**src/rtl/data_memory_lsu_pkg.sv**
```systemverilog
// Shared types and helpers for the load/store data memory.
// Lane masks and load extension are computed at a fixed maximum width.
package data_memory_lsu_pkg;

  typedef enum logic {
    INIT,
    RUN
  } state_t;

  localparam logic [1:0] SZ_BYTE = 2'd0;
  localparam logic [1:0] SZ_HALF = 2'd1;
  localparam logic [1:0] SZ_WORD = 2'd2;

  // Widest supported data word; callers slice results down to W.
  localparam int MAX_W   = 256;
  localparam int MAX_B   = MAX_W / 8;
  localparam int MAX_OFF = $clog2(MAX_B);

  // Byte-enable mask for an access of 2**size bytes at byte lane.
  function automatic logic [MAX_B-1:0] be_mask(
    input logic [1:0]         size,
    input logic [MAX_OFF-1:0] lane
  );
    logic [MAX_B-1:0] m;
    m = (MAX_B'(1) << (32'd1 << size)) - MAX_B'(1);
    return m << lane;
  endfunction

  // Extend the low 8*2**size bits of data to the full width.
  function automatic logic [MAX_W-1:0] extend(
    input logic [MAX_W-1:0] data,
    input logic [1:0]       size,
    input logic             is_unsigned
  );
    logic [MAX_W-1:0] r;
    logic             fill;
    int               bits;
    bits = 8 << size;
    fill = is_unsigned ? 1'b0 : data[bits-1];
    for (int i = 0; i < MAX_W; i++) begin
      r[i] = (i < bits) ? data[i] : fill;
    end
    return r;
  endfunction

endpackage

```
**src/rtl/data_memory_lsu_array.sv**
```systemverilog
// Byte-enabled single-port RAM with a registered read port.
// With DATA_MEMORY_LSU_PARITY_EN each byte lane also keeps an even-parity bit.
module data_memory_lsu_array #(
  parameter int W = 32,
  parameter int N = 5,
  localparam int BYTES = W / 8,
  localparam int DEPTH = 2 ** N
) (
  input  logic             clk,
  input  logic             we,
  input  logic             re,
  input  logic [BYTES-1:0] be,
  input  logic [N-1:0]     addr,
  input  logic [W-1:0]     wdata,
`ifdef DATA_MEMORY_LSU_PARITY_EN
  output logic [BYTES-1:0] rpar,
`endif
  output logic [W-1:0]     rdata
);

  logic [W-1:0] mem [DEPTH];

`ifdef DATA_MEMORY_LSU_PARITY_EN
  logic [BYTES-1:0] mem_par [DEPTH];
`endif

  // Per-lane write and registered whole-word read on the same port.
  always_ff @(posedge clk) begin
    if (we) begin
      for (int b = 0; b < BYTES; b++) begin
        if (be[b]) begin
          mem[addr][8*b +: 8] <= wdata[8*b +: 8];
`ifdef DATA_MEMORY_LSU_PARITY_EN
          mem_par[addr][b] <= ^wdata[8*b +: 8];
`endif
        end
      end
    end
    if (re) begin
      rdata <= mem[addr];
`ifdef DATA_MEMORY_LSU_PARITY_EN
      rpar <= mem_par[addr];
`endif
    end
  end

endmodule

```
**src/rtl/data_memory_lsu.sv**
```systemverilog
// Byte-addressed load/store front end with hardware clear over a data RAM.
// Optional per-lane parity: define DATA_MEMORY_LSU_PARITY_EN.
module data_memory_lsu
  import data_memory_lsu_pkg::*;
#(
  parameter int         W        = 32,
  parameter int         N        = 5,
  parameter logic [W-1:0] INIT_VAL = '0,
  localparam int BYTES = W / 8,
  localparam int OFF   = $clog2(BYTES),
  localparam int A     = N + OFF
) (
  input  logic         clk,
  input  logic         rst,
  input  logic         clr,
  input  logic         req_valid,
  output logic         req_ready,
  input  logic         req_we,
  input  logic [1:0]   req_size,
  input  logic         req_unsigned,
  input  logic [A-1:0] req_addr,
  input  logic [W-1:0] req_wdata,
  output logic         resp_valid,
  output logic [W-1:0] resp_data,
  output logic         resp_err,
  output logic         init_busy
);

  state_t state_q, state_d;
  logic [N-1:0] idx_q, idx_d;

  logic         accept;
  logic         size_ok;
  logic         aligned;
  logic         legal;
  logic [A-1:0] low_mask;
  logic [OFF-1:0] lane;
  logic [N-1:0] widx;

  logic [MAX_OFF-1:0] lane_ext;
  logic [MAX_B-1:0]   be_full;
  logic [W-1:0]       rep_data;

  logic             arr_we;
  logic             arr_re;
  logic [BYTES-1:0] arr_be;
  logic [N-1:0]     arr_addr;
  logic [W-1:0]     arr_wdata;
  logic [W-1:0]     arr_rdata;
`ifdef DATA_MEMORY_LSU_PARITY_EN
  logic [BYTES-1:0] arr_rpar;
`endif

  logic           rv_q;
  logic           load_q;
  logic           err_q;
  logic           uns_q;
  logic [1:0]     size_q;
  logic [OFF-1:0] lane_q;

  logic [W-1:0]     shifted;
  logic [MAX_W-1:0] ext_in;
  logic [MAX_W-1:0] ext_out;
  logic             par_err;
  logic             unused_hi;

  assign lane      = req_addr[OFF-1:0];
  assign widx      = req_addr[A-1:OFF];
  assign req_ready = !rst && (state_q == RUN) && !clr;
  assign init_busy = rst || (state_q == INIT);
  assign accept    = req_valid && req_ready;
  assign size_ok   = int'(req_size) <= OFF;
  assign low_mask  = (A'(1) << req_size) - A'(1);
  assign aligned   = (req_addr & low_mask) == '0;
  assign legal     = size_ok && aligned;

  // Store lane steering: mask from size/offset, data replicated to every lane.
  always_comb begin
    lane_ext = '0;
    lane_ext[OFF-1:0] = lane;
    be_full = be_mask(req_size, lane_ext);
    rep_data = '0;
    for (int b = 0; b < BYTES; b++) begin
      rep_data[8*b +: 8] =
        req_wdata[8*(b & ((32'd1 << req_size) - 1)) +: 8];
    end
  end

  // Clear sequencer / request FSM: next state and array controls.
  always_comb begin
    state_d   = state_q;
    idx_d     = idx_q;
    arr_we    = 1'b0;
    arr_re    = 1'b0;
    arr_be    = '0;
    arr_addr  = widx;
    arr_wdata = rep_data;
    unique case (state_q)
      INIT: begin
        arr_we    = 1'b1;
        arr_be    = '1;
        arr_addr  = idx_q;
        arr_wdata = INIT_VAL;
        if (clr) begin
          idx_d = '0;
        end else begin
          idx_d = idx_q + N'(1);
          if (idx_q == '1) state_d = RUN;
        end
      end
      RUN: begin
        if (clr) begin
          state_d = INIT;
          idx_d   = '0;
        end else if (accept) begin
          arr_we = req_we && legal;
          arr_be = be_full[BYTES-1:0];
          arr_re = !req_we;
        end
      end
      default: begin
        state_d = INIT;
        idx_d   = '0;
      end
    endcase
  end

  // FSM state and clear index.
  always_ff @(posedge clk) begin
    if (rst) begin
      state_q <= INIT;
      idx_q   <= '0;
    end else begin
      state_q <= state_d;
      idx_q   <= idx_d;
    end
  end

  // Response tracking: access attributes travel with the registered read.
  always_ff @(posedge clk) begin
    if (rst) begin
      rv_q   <= 1'b0;
      load_q <= 1'b0;
      err_q  <= 1'b0;
      uns_q  <= 1'b0;
      size_q <= '0;
      lane_q <= '0;
    end else begin
      rv_q <= accept;
      if (accept) begin
        load_q <= !req_we;
        err_q  <= !legal;
        uns_q  <= req_unsigned;
        size_q <= req_size;
        lane_q <= lane;
      end
    end
  end

  data_memory_lsu_array #(
    .W(W),
    .N(N)
  ) u_array (
    .clk   (clk),
    .we    (arr_we),
    .re    (arr_re),
    .be    (arr_be),
    .addr  (arr_addr),
    .wdata (arr_wdata),
`ifdef DATA_MEMORY_LSU_PARITY_EN
    .rpar  (arr_rpar),
`endif
    .rdata (arr_rdata)
  );

  // Load path: shift the addressed lane down, then extend.
  always_comb begin
    shifted = arr_rdata >> {lane_q, 3'b000};
    ext_in = '0;
    ext_in[W-1:0] = shifted;
    ext_out = extend(ext_in, size_q, uns_q);
  end

  // Parity check across every lane of the read word.
  always_comb begin
    par_err = 1'b0;
`ifdef DATA_MEMORY_LSU_PARITY_EN
    for (int b = 0; b < BYTES; b++) begin
      if ((^arr_rdata[8*b +: 8]) != arr_rpar[b]) par_err = 1'b1;
    end
`endif
  end

  assign unused_hi = ^{ext_out[MAX_W-1:W], be_full[MAX_B-1:BYTES]};

  assign resp_valid = rv_q;
  assign resp_err   = rv_q && (err_q || (load_q && par_err));
  assign resp_data  = (rv_q && load_q && !err_q) ? ext_out[W-1:0] : '0;

endmodule

```
**config.mk**
```make
export PLATFORM = ihp-sg13g2
export DESIGN_NAME = data_memory_lsu
export DESIGN_NICKNAME = d
export VERILOG_FILES = /design/src/rtl/data_memory_lsu_pkg.sv /design/src/rtl/data_memory_lsu_array.sv /design/src/rtl/data_memory_lsu.sv
export SDC_FILE = /design/constraint.sdc
export NUM_CORES = 1
export LEC_CHECK = 0
export BUFFER_PORTS_ARGS = -buffer_cell sg13g2_buf_2
export CAP_MARGIN = 20
export CORE_ASPECT_RATIO = 0.75
export CORE_MARGIN = 20
export CORE_UTILIZATION = 55
export CTS_BUF_LIST = sg13g2_buf_8
export DETAILED_ROUTE_END_ITERATION = 10
export PLACE_DENSITY = 0.75
export SETUP_SLACK_MARGIN = 0.02
export SKIP_CTS_REPAIR_TIMING = 1
export SYNTH_ARGS = -nofsm -noshare
export SYNTH_HDL_FRONTEND = slang
export SYNTH_SLANG_ARGS = --single-unit
```
**constraint.sdc**
```tcl
create_clock -name clk -period 1.7 [get_ports clk]
set_clock_uncertainty 0.15 [all_clocks]
set_input_delay 0.17 -clock clk [delete_from_list [all_inputs] [get_ports clk]]
set_output_delay 0.17 -clock clk [all_outputs]
set_load 0.005 [all_outputs]
```
**Yosys cells after proc, flatten, opt, wreduce, memory -nomap -nowiden**

Memory sizes are Yosys's and may differ from the RTL's. A register that Yosys moved wholly into a read port is not among the register bits.
Index checks and enable logic that the tools add are counted.

- Bits in registers: 14
- Memory bits (writable): 1024
- Output and inout bits: 36
- Word-level logic and storage cells: 143
- Memories kept: 1

- Add/sub/neg operators: 5
- $lt $le $gt $ge: 34
- Equality and inequality tests: 2
- Shifts and indexed selects: 9
- Muxes and demuxes: 67
- Bitwise operators: 2
- Reductions and logical operators: 15

Memories:

| memory | depth | width | read ports | clocked after Yosys merged registers in | wr ports | RTL line | text |
|---|---|---|---|---|---|---|---|
| u_array.mem | 32 | 32 | 1 | 1 | 1 | data_memory_lsu_array.sv:21 | `logic [W-1:0] mem [DEPTH];` |

Operator list:

| operator | number |
|---|---|
| less-than comparator 6 x 32 -> 1 bit, first input constant | 16 |
| less-than comparator 5 x 32 -> 1 bit, first input constant | 8 |
| less-than comparator 4 x 32 -> 1 bit, first input constant | 4 |
| less-than comparator 3 x 32 -> 1 bit, first input constant | 2 |
| 2-to-1 mux 32 bit | 2 |
| variable part select 32 x 6 -> 8 bit | 2 |
| subtractor 32 x 2 -> 32 bit, second input constant | 2 |
| 2-to-1 mux 1 bit | 55 |
| less-than comparator 1 x 32 -> 1 bit, first input constant | 1 |
| less-than comparator 2 x 32 -> 1 bit, first input constant | 1 |
| less-than comparator 32 x 10 -> 1 bit, second input constant | 1 |
| variable part select 32 x 5 -> 8 bit | 1 |
| << shifter 1 x 2 -> 32 bit, first input constant | 1 |
| << shifter 1 x 32 -> 32 bit, first input constant | 1 |
| << shifter 32 x 2 -> 4 bit | 1 |
| << shifter 4 x 2 -> 32 bit, first input constant | 1 |
| >> shifter 32 x 5 -> 32 bit | 1 |
| 2-to-1 mux 5 bit | 3 |
| one-hot mux 5 bit (2 select lines) | 1 |
| binary-select mux 1 bit (select 8 bit) | 1 |
| logical AND 1 bit | 8 |
| 2-to-1 mux 4 bit | 2 |
| one-hot mux 4 bit (2 select lines) | 1 |
| bitwise AND 7 bit | 1 |
| other kinds (12) | 17 |

**Longest topological paths before layout**

- Depth in word-level cells: 11
- Mapped depth: 13
- Mapped depth without buffers: 8

**Hierarchy**

From an unflattened synthesis, not the netlist that was laid out.

- Cell total of the unflattened synthesis: 3970
- Area, all modules: 97180.3 µm²

By module, submodules not included:

| module | instances | cells an instance | area an instance (µm²) | sequential area each (µm²) |
|---|---|---|---|---|
| data_memory_lsu_array | 1 | 3649 | 93379.5 | 51732.2 |
| data_memory_lsu | 1 | 321 | 3800.9 | 685.8 |

**Worst setup path after synthesis**

Ideal clock, no wire load.

- Kind: reg-to-reg
- Start point: register state_q
- End point: register u_array.rdata[9], read port of u_array.mem
- Setup time: 0.122 ns
- Data arrival time: 1.287 ns
- Required time: 1.428 ns
- Path slack: 0.141 ns
- Cell stages (with the launch flop): 11
- Buffers on the path: 4
- Clock period less this slack: 1.559 ns
- Cell sequence: dfrbpq_1 -> buf_16 -> buf_16 -> mux2_1 -> buf_8 -> buf_16 -> mux4_1 -> nor2b_1 -> nor4_2 -> nand4_1 -> mux2_1

- Cells in the longest elaborated chain, start to end: 6

RTL lines:

| what | RTL line | text |
|---|---|---|
| start, declared | data_memory_lsu.sv:29 | `state_t state_q, state_d;` |
| start signal, assigned | data_memory_lsu.sv:134 | `state_q <= state_d;` |
| logical AND 1 bit (2 in series) | data_memory_lsu.sv:69 | `assign req_ready = !rst && (state_q == RUN) && !clr;` |
| logical AND 1 bit | data_memory_lsu.sv:71 | `assign accept = req_valid && req_ready;` |
| 2-to-1 mux 1 bit | data_memory_lsu.sv:115 | `end else if (accept) begin` |
| 2-to-1 mux 1 bit | data_memory_lsu.sv:112 | `if (clr) begin` |
| 2-to-1 mux 1 bit | data_memory_lsu.sv:98 | `unique case (state_q)` |
| end, declared | data_memory_lsu_array.sv:18 | `output logic [W-1:0] rdata` |

Parallel ways exist; a longest one is shown, timed or not.
A chain may end at the register's enable or synchronous reset.

**Worst setup path after layout**

- Start point: register lane_q[0]
- End point: output resp_data[14]

- Cells in the longest elaborated chain, start to end: 7

RTL lines:

| what | RTL line | text |
|---|---|---|
| start, declared | data_memory_lsu.sv:59 | `logic [OFF-1:0] lane_q;` |
| start signal, assigned | data_memory_lsu.sv:155 | `lane_q <= lane;` |
| >> shifter 32 x 5 -> 32 bit (*) | data_memory_lsu.sv:178 | `shifted = arr_rdata >> {lane_q, 3'b000};` |
| binary-select mux 1 bit (select 8 bit) | data_memory_lsu_pkg.sv:39 | `fill = is_unsigned ? 1'b0 : data[bits-1];` |
| 2-to-1 mux 1 bit (implied by the code) (2 in series) | data_memory_lsu_pkg.sv:39 |  |
| 2-to-1 mux 1 bit | data_memory_lsu_pkg.sv:39 |  |
| 2-to-1 mux 1 bit (*) | data_memory_lsu_pkg.sv:41 | `r[i] = (i < bits) ? data[i] : fill;` |
| 2-to-1 mux 32 bit (*) | data_memory_lsu.sv:198 | `assign resp_data = (rv_q && load_q && !err_q) ? ext_out[W-1:0] : '0;` |
| end, declared | data_memory_lsu.sv:24 | `output logic [W-1:0] resp_data,` |

Mark *: on every way between the ends. The rest lies on a longest branch, timed or not. The select of a mux whose other input is x is not followed.

==> qor.txt <==
Cell family contributing the most delay on the critical path: simple AND/OR/NAND/NOR gates
Number of H-tree branching levels: 5
Width of the die: 522 µm
Total standard cell area after synthesis: 95800 µm²
Time the final worst path needs with I/O delays and setup: 2040 ps
Headroom to the max-slew limit: 83.1%
Gate count of the mapped netlist: 3753
Tightest Hold Check Type: in2reg
Placer's final routability congestion estimate: 0.563
Static Leak: 4290 nW
Final number of hold-violating endpoints: 0
Num rows: 94
Maximum number of pins on one net before global-route repair: 17
Critical setup path kind: reg2out
Area of the multi-input gates: 37100 µm²
Sequential Power Share: 67.4%
Share of total power in combinational logic: 3.5%
Run status: complete, but fails checks
Count of final max-slew check failures: 0
DRT antenna net count: 0
Seq cells post-synth: 1070
Peak fanout along the critical path: 8
Latest clock arrival within the worst-skew pair: 490 ps
First-pass GRT wire length: 298 mm
Cell mode on critical path: sg13g2_mux2_1
Reg clk slew, reported paths: 30 ps
Initial cell density of the core: 56.0%
Most common cell after layout, fill and taps aside: sg13g2_mux2_1
Root cell of the clock tree: sg13g2_buf_8
Yosys warns: 1
Fraction of power consumed by the clock network: 29.1%
Commonest cells after routing, fill and taps aside: sg13g2_mux2_1, sg13g2_tiehi, sg13g2_dfrbpq_1
Maximum clock frequency: 490 MHz
Number of tapcells: 0
Endpoints failing setup: 1084
Nature of the critical path startpoint: register
Worst EP arrival: 1720 ps
Post-place setup slack: -502 ps
Final-layout setup total negative slack: -88100 ps
Synth unique cells: 42
Count of port buffers added during placement: 82
Cell with the largest stage delay on the worst path: sg13g2_dfrbpq_2
Buffers & Inverters on Critical Path: 1
Cell-internal power: 43.2 mW
Max-fanout violation count: 1
Core utilization of the finished layout: 69.4%
Max-cap check violation count: 0
Number of fillers in the final layout: 7024
Global router's overall resource usage: 12.7%
Category of the worst setup path capture point: output pin
Y dimension of the die: 401 µm
Flip-flop and latch area: 52400 µm²
Slew at the pin closest to its max-slew limit: 425 ps
VDD IR-drop max: 8.02 mV
Nets: 5620
Layout overhead on the synthesized area: 23.9%
Core area: 171000 µm²
RSZ-0062 raised after global routing: yes
Failing checks: fanout limit, setup timing
TritonCTS sink count: 1070
Avg Cell Area, Syn: 25.5 µm²
Sum of overflow across all layers after global routing: 0
TritonRoute pass-1 iters: 5
TritonCTS clock tree: built
Min setup slack post-route: -340 ps
Routed length per instance: 38.4 µm
Stage delay of the slowest cell on the critical path: 230 ps
Switching portion of total power: 14.6%
Inserted Clock Buffers: 183
Power per cell area: 427 nW/µm²
Buffers from clock root to sink, at most: 4
Initial DRC count: 1946
Share of the clock period used by the worst path: 120%
Via density per instance: 6.14
Vias in the first global route: 35756
Number of antenna violations at the first check in global routing: 0
List of cells traversed by the critical path: mux2_1 > mux2_1 > nor3_2 > or4_1 > or2_2 > a21oi_2 > buf_2
Ant diodes: 0
Total number of vias: 34227
Worst EP required: 1380 ps
Remaining design rule violation count: 0
Fraction of final layout cells sized beyond drive strength 1: 20.8%
Net load switching power: 7.42 mW
Floorplan die area: 210000 µm²
Sum of net half-perimeters after detailed placement: 162 mm
Total wire length after detailed routing: 214 mm
Sequential area share after synthesis: 54.7%
Ports: 83
==> cell usage after synthesis <==
library cell,n,area [µm²]
sg13g2_nand3b_1,17,216
sg13g2_nand2_2,78,849
sg13g2_nor3_1,18,163
sg13g2_inv_4,1,10.9
sg13g2_tiehi,1,7.26
sg13g2_inv_16,1,34.5
sg13g2_xnor2_1,4,58.1
sg13g2_o21ai_1,41,372
sg13g2_nand2_1,145,1050
sg13g2_a21oi_2,1,14.5
sg13g2_a221oi_1,25,363
sg13g2_a22oi_1,122,1320
sg13g2_buf_16,15,680
sg13g2_or3_1,6,76.2
sg13g2_nand2b_1,14,127
sg13g2_a21o_1,8,102
sg13g2_mux4_1,168,6400
sg13g2_nand4_1,11,120
sg13g2_nand3_1,12,109
sg13g2_buf_8,74,1750
sg13g2_nor4_1,3,32.7
sg13g2_dfrbpq_1,1070,52400
sg13g2_buf_4,178,2580
sg13g2_buf_2,121,1100
sg13g2_mux2_1,1230,22300
sg13g2_nor2_1,35,254
sg13g2_a21oi_1,76,689
sg13g2_nor2_2,32,348
sg13g2_inv_1,49,267
sg13g2_nand2b_2,1,14.5
sg13g2_or4_1,1,14.5
sg13g2_and4_1,31,450
sg13g2_or2_1,3,27.2
sg13g2_inv_2,4,29.0
sg13g2_xor2_1,2,29.0
sg13g2_and3_1,7,88.9
sg13g2_buf_1,57,414
sg13g2_nor2b_1,34,308
sg13g2_a21o_2,1,14.5
sg13g2_and2_1,41,372
sg13g2_nor2b_2,11,140
sg13g2_nor4_2,4,87.1
==> state kept, by name, indices dropped and copies added (netlist names) <==
register and cells:
size_q 2, lane_q 2, err_q 1, resp_valid 1, state_q 1, u_array.rdata 32, load_q 1, uns_q 1
u_array.mem 1024, idx_q 5
==> worst register-to-register path, stage by stage (launching register included) <==
cell and delay (ps):
sg13g2_dfrbpq_2 200, sg13g2_buf_2 90, sg13g2_buf_8 80, sg13g2_buf_16 70
sg13g2_nor2b_2 110, sg13g2_a22oi_1 150, sg13g2_buf_8 150, sg13g2_buf_1 100
sg13g2_nor2_2 70, sg13g2_buf_8 100, sg13g2_buf_8 80, sg13g2_a221oi_1 180
sg13g2_and4_2 250, sg13g2_a22oi_1 60
==> kinds of logic after synthesis <==
group           share of synthesized area (%)
flops                                    54.7
simple gates                             5.06
other cells                           0.00757
compound gates                           3.00
mux                                      30.0
xor+xnor                               0.0909
buf+inv                                  7.16
==> stage by stage <==
step                power [mW]  hold slack (ps)  instances  area [µm²]
floorplan                 35.6              115       4822      104000
global placement          36.0              140       5258      110000
detailed placement        36.0              147       5261      110000
CTS                       50.3             -359       5451      114000
global route              51.6            -2.38       5578      119000
finish                    50.7             30.0       5578      119000
==> cell type report <==
type / instances / area share [%]
flip-flops and latches: 1070 / 44.2
repair buffers: 1011 / 14.0
clock buffers: 189 / 3.75
clock inverters: 1 / 0.00611
inverters: 55 / 0.330
tie cells: 1070 / 6.54
multi-input cells: 2182 / 31.2
==> power groups by stage <==
| stage | Clock [mW] | Sequential (mW) | Combinational, mW |
|---|---|---|---|
| after global routing | 15.6 | 34.1 | 1.88 |
| after floorplan | 0 | 34.4 | 1.16 |
| after CTS | 14.7 | 34.1 | 1.51 |
| after global placement | 0 | 34.5 | 1.49 |
| final | 14.8 | 34.1 | 1.78 |
| after detailed placement | 0 | 34.5 | 1.50 |
==> metal layers <==
metal / wire (µm) / GRT usage, % / part of all wire, % / vias to the layer above
Metal5: 1240 / 0.226 / 0.58 / -
Metal1: - / - / - / 17101
Metal2: 101000 / 27.8 / 47 / 16166
Metal4: 8370 / 0.399 / 3.9 / 46
Metal3: 103000 / 22.7 / 48 / 914
==> path summary, 6_finish.rpt <==
kind | from | endpoint | slack [ps] | cells past startpoint
max | lane_q[0] | resp_data[14] | -340 | 7
min | req_wdata[22] | u_array.mem[16][22] | 30 | 5
max reg2reg | state_q | u_array.rdata[26] | -240 | 13
min reg2reg | uns_q | uns_q | 160 | 2
Note: power is estimated with default switching activity, not from simulation.
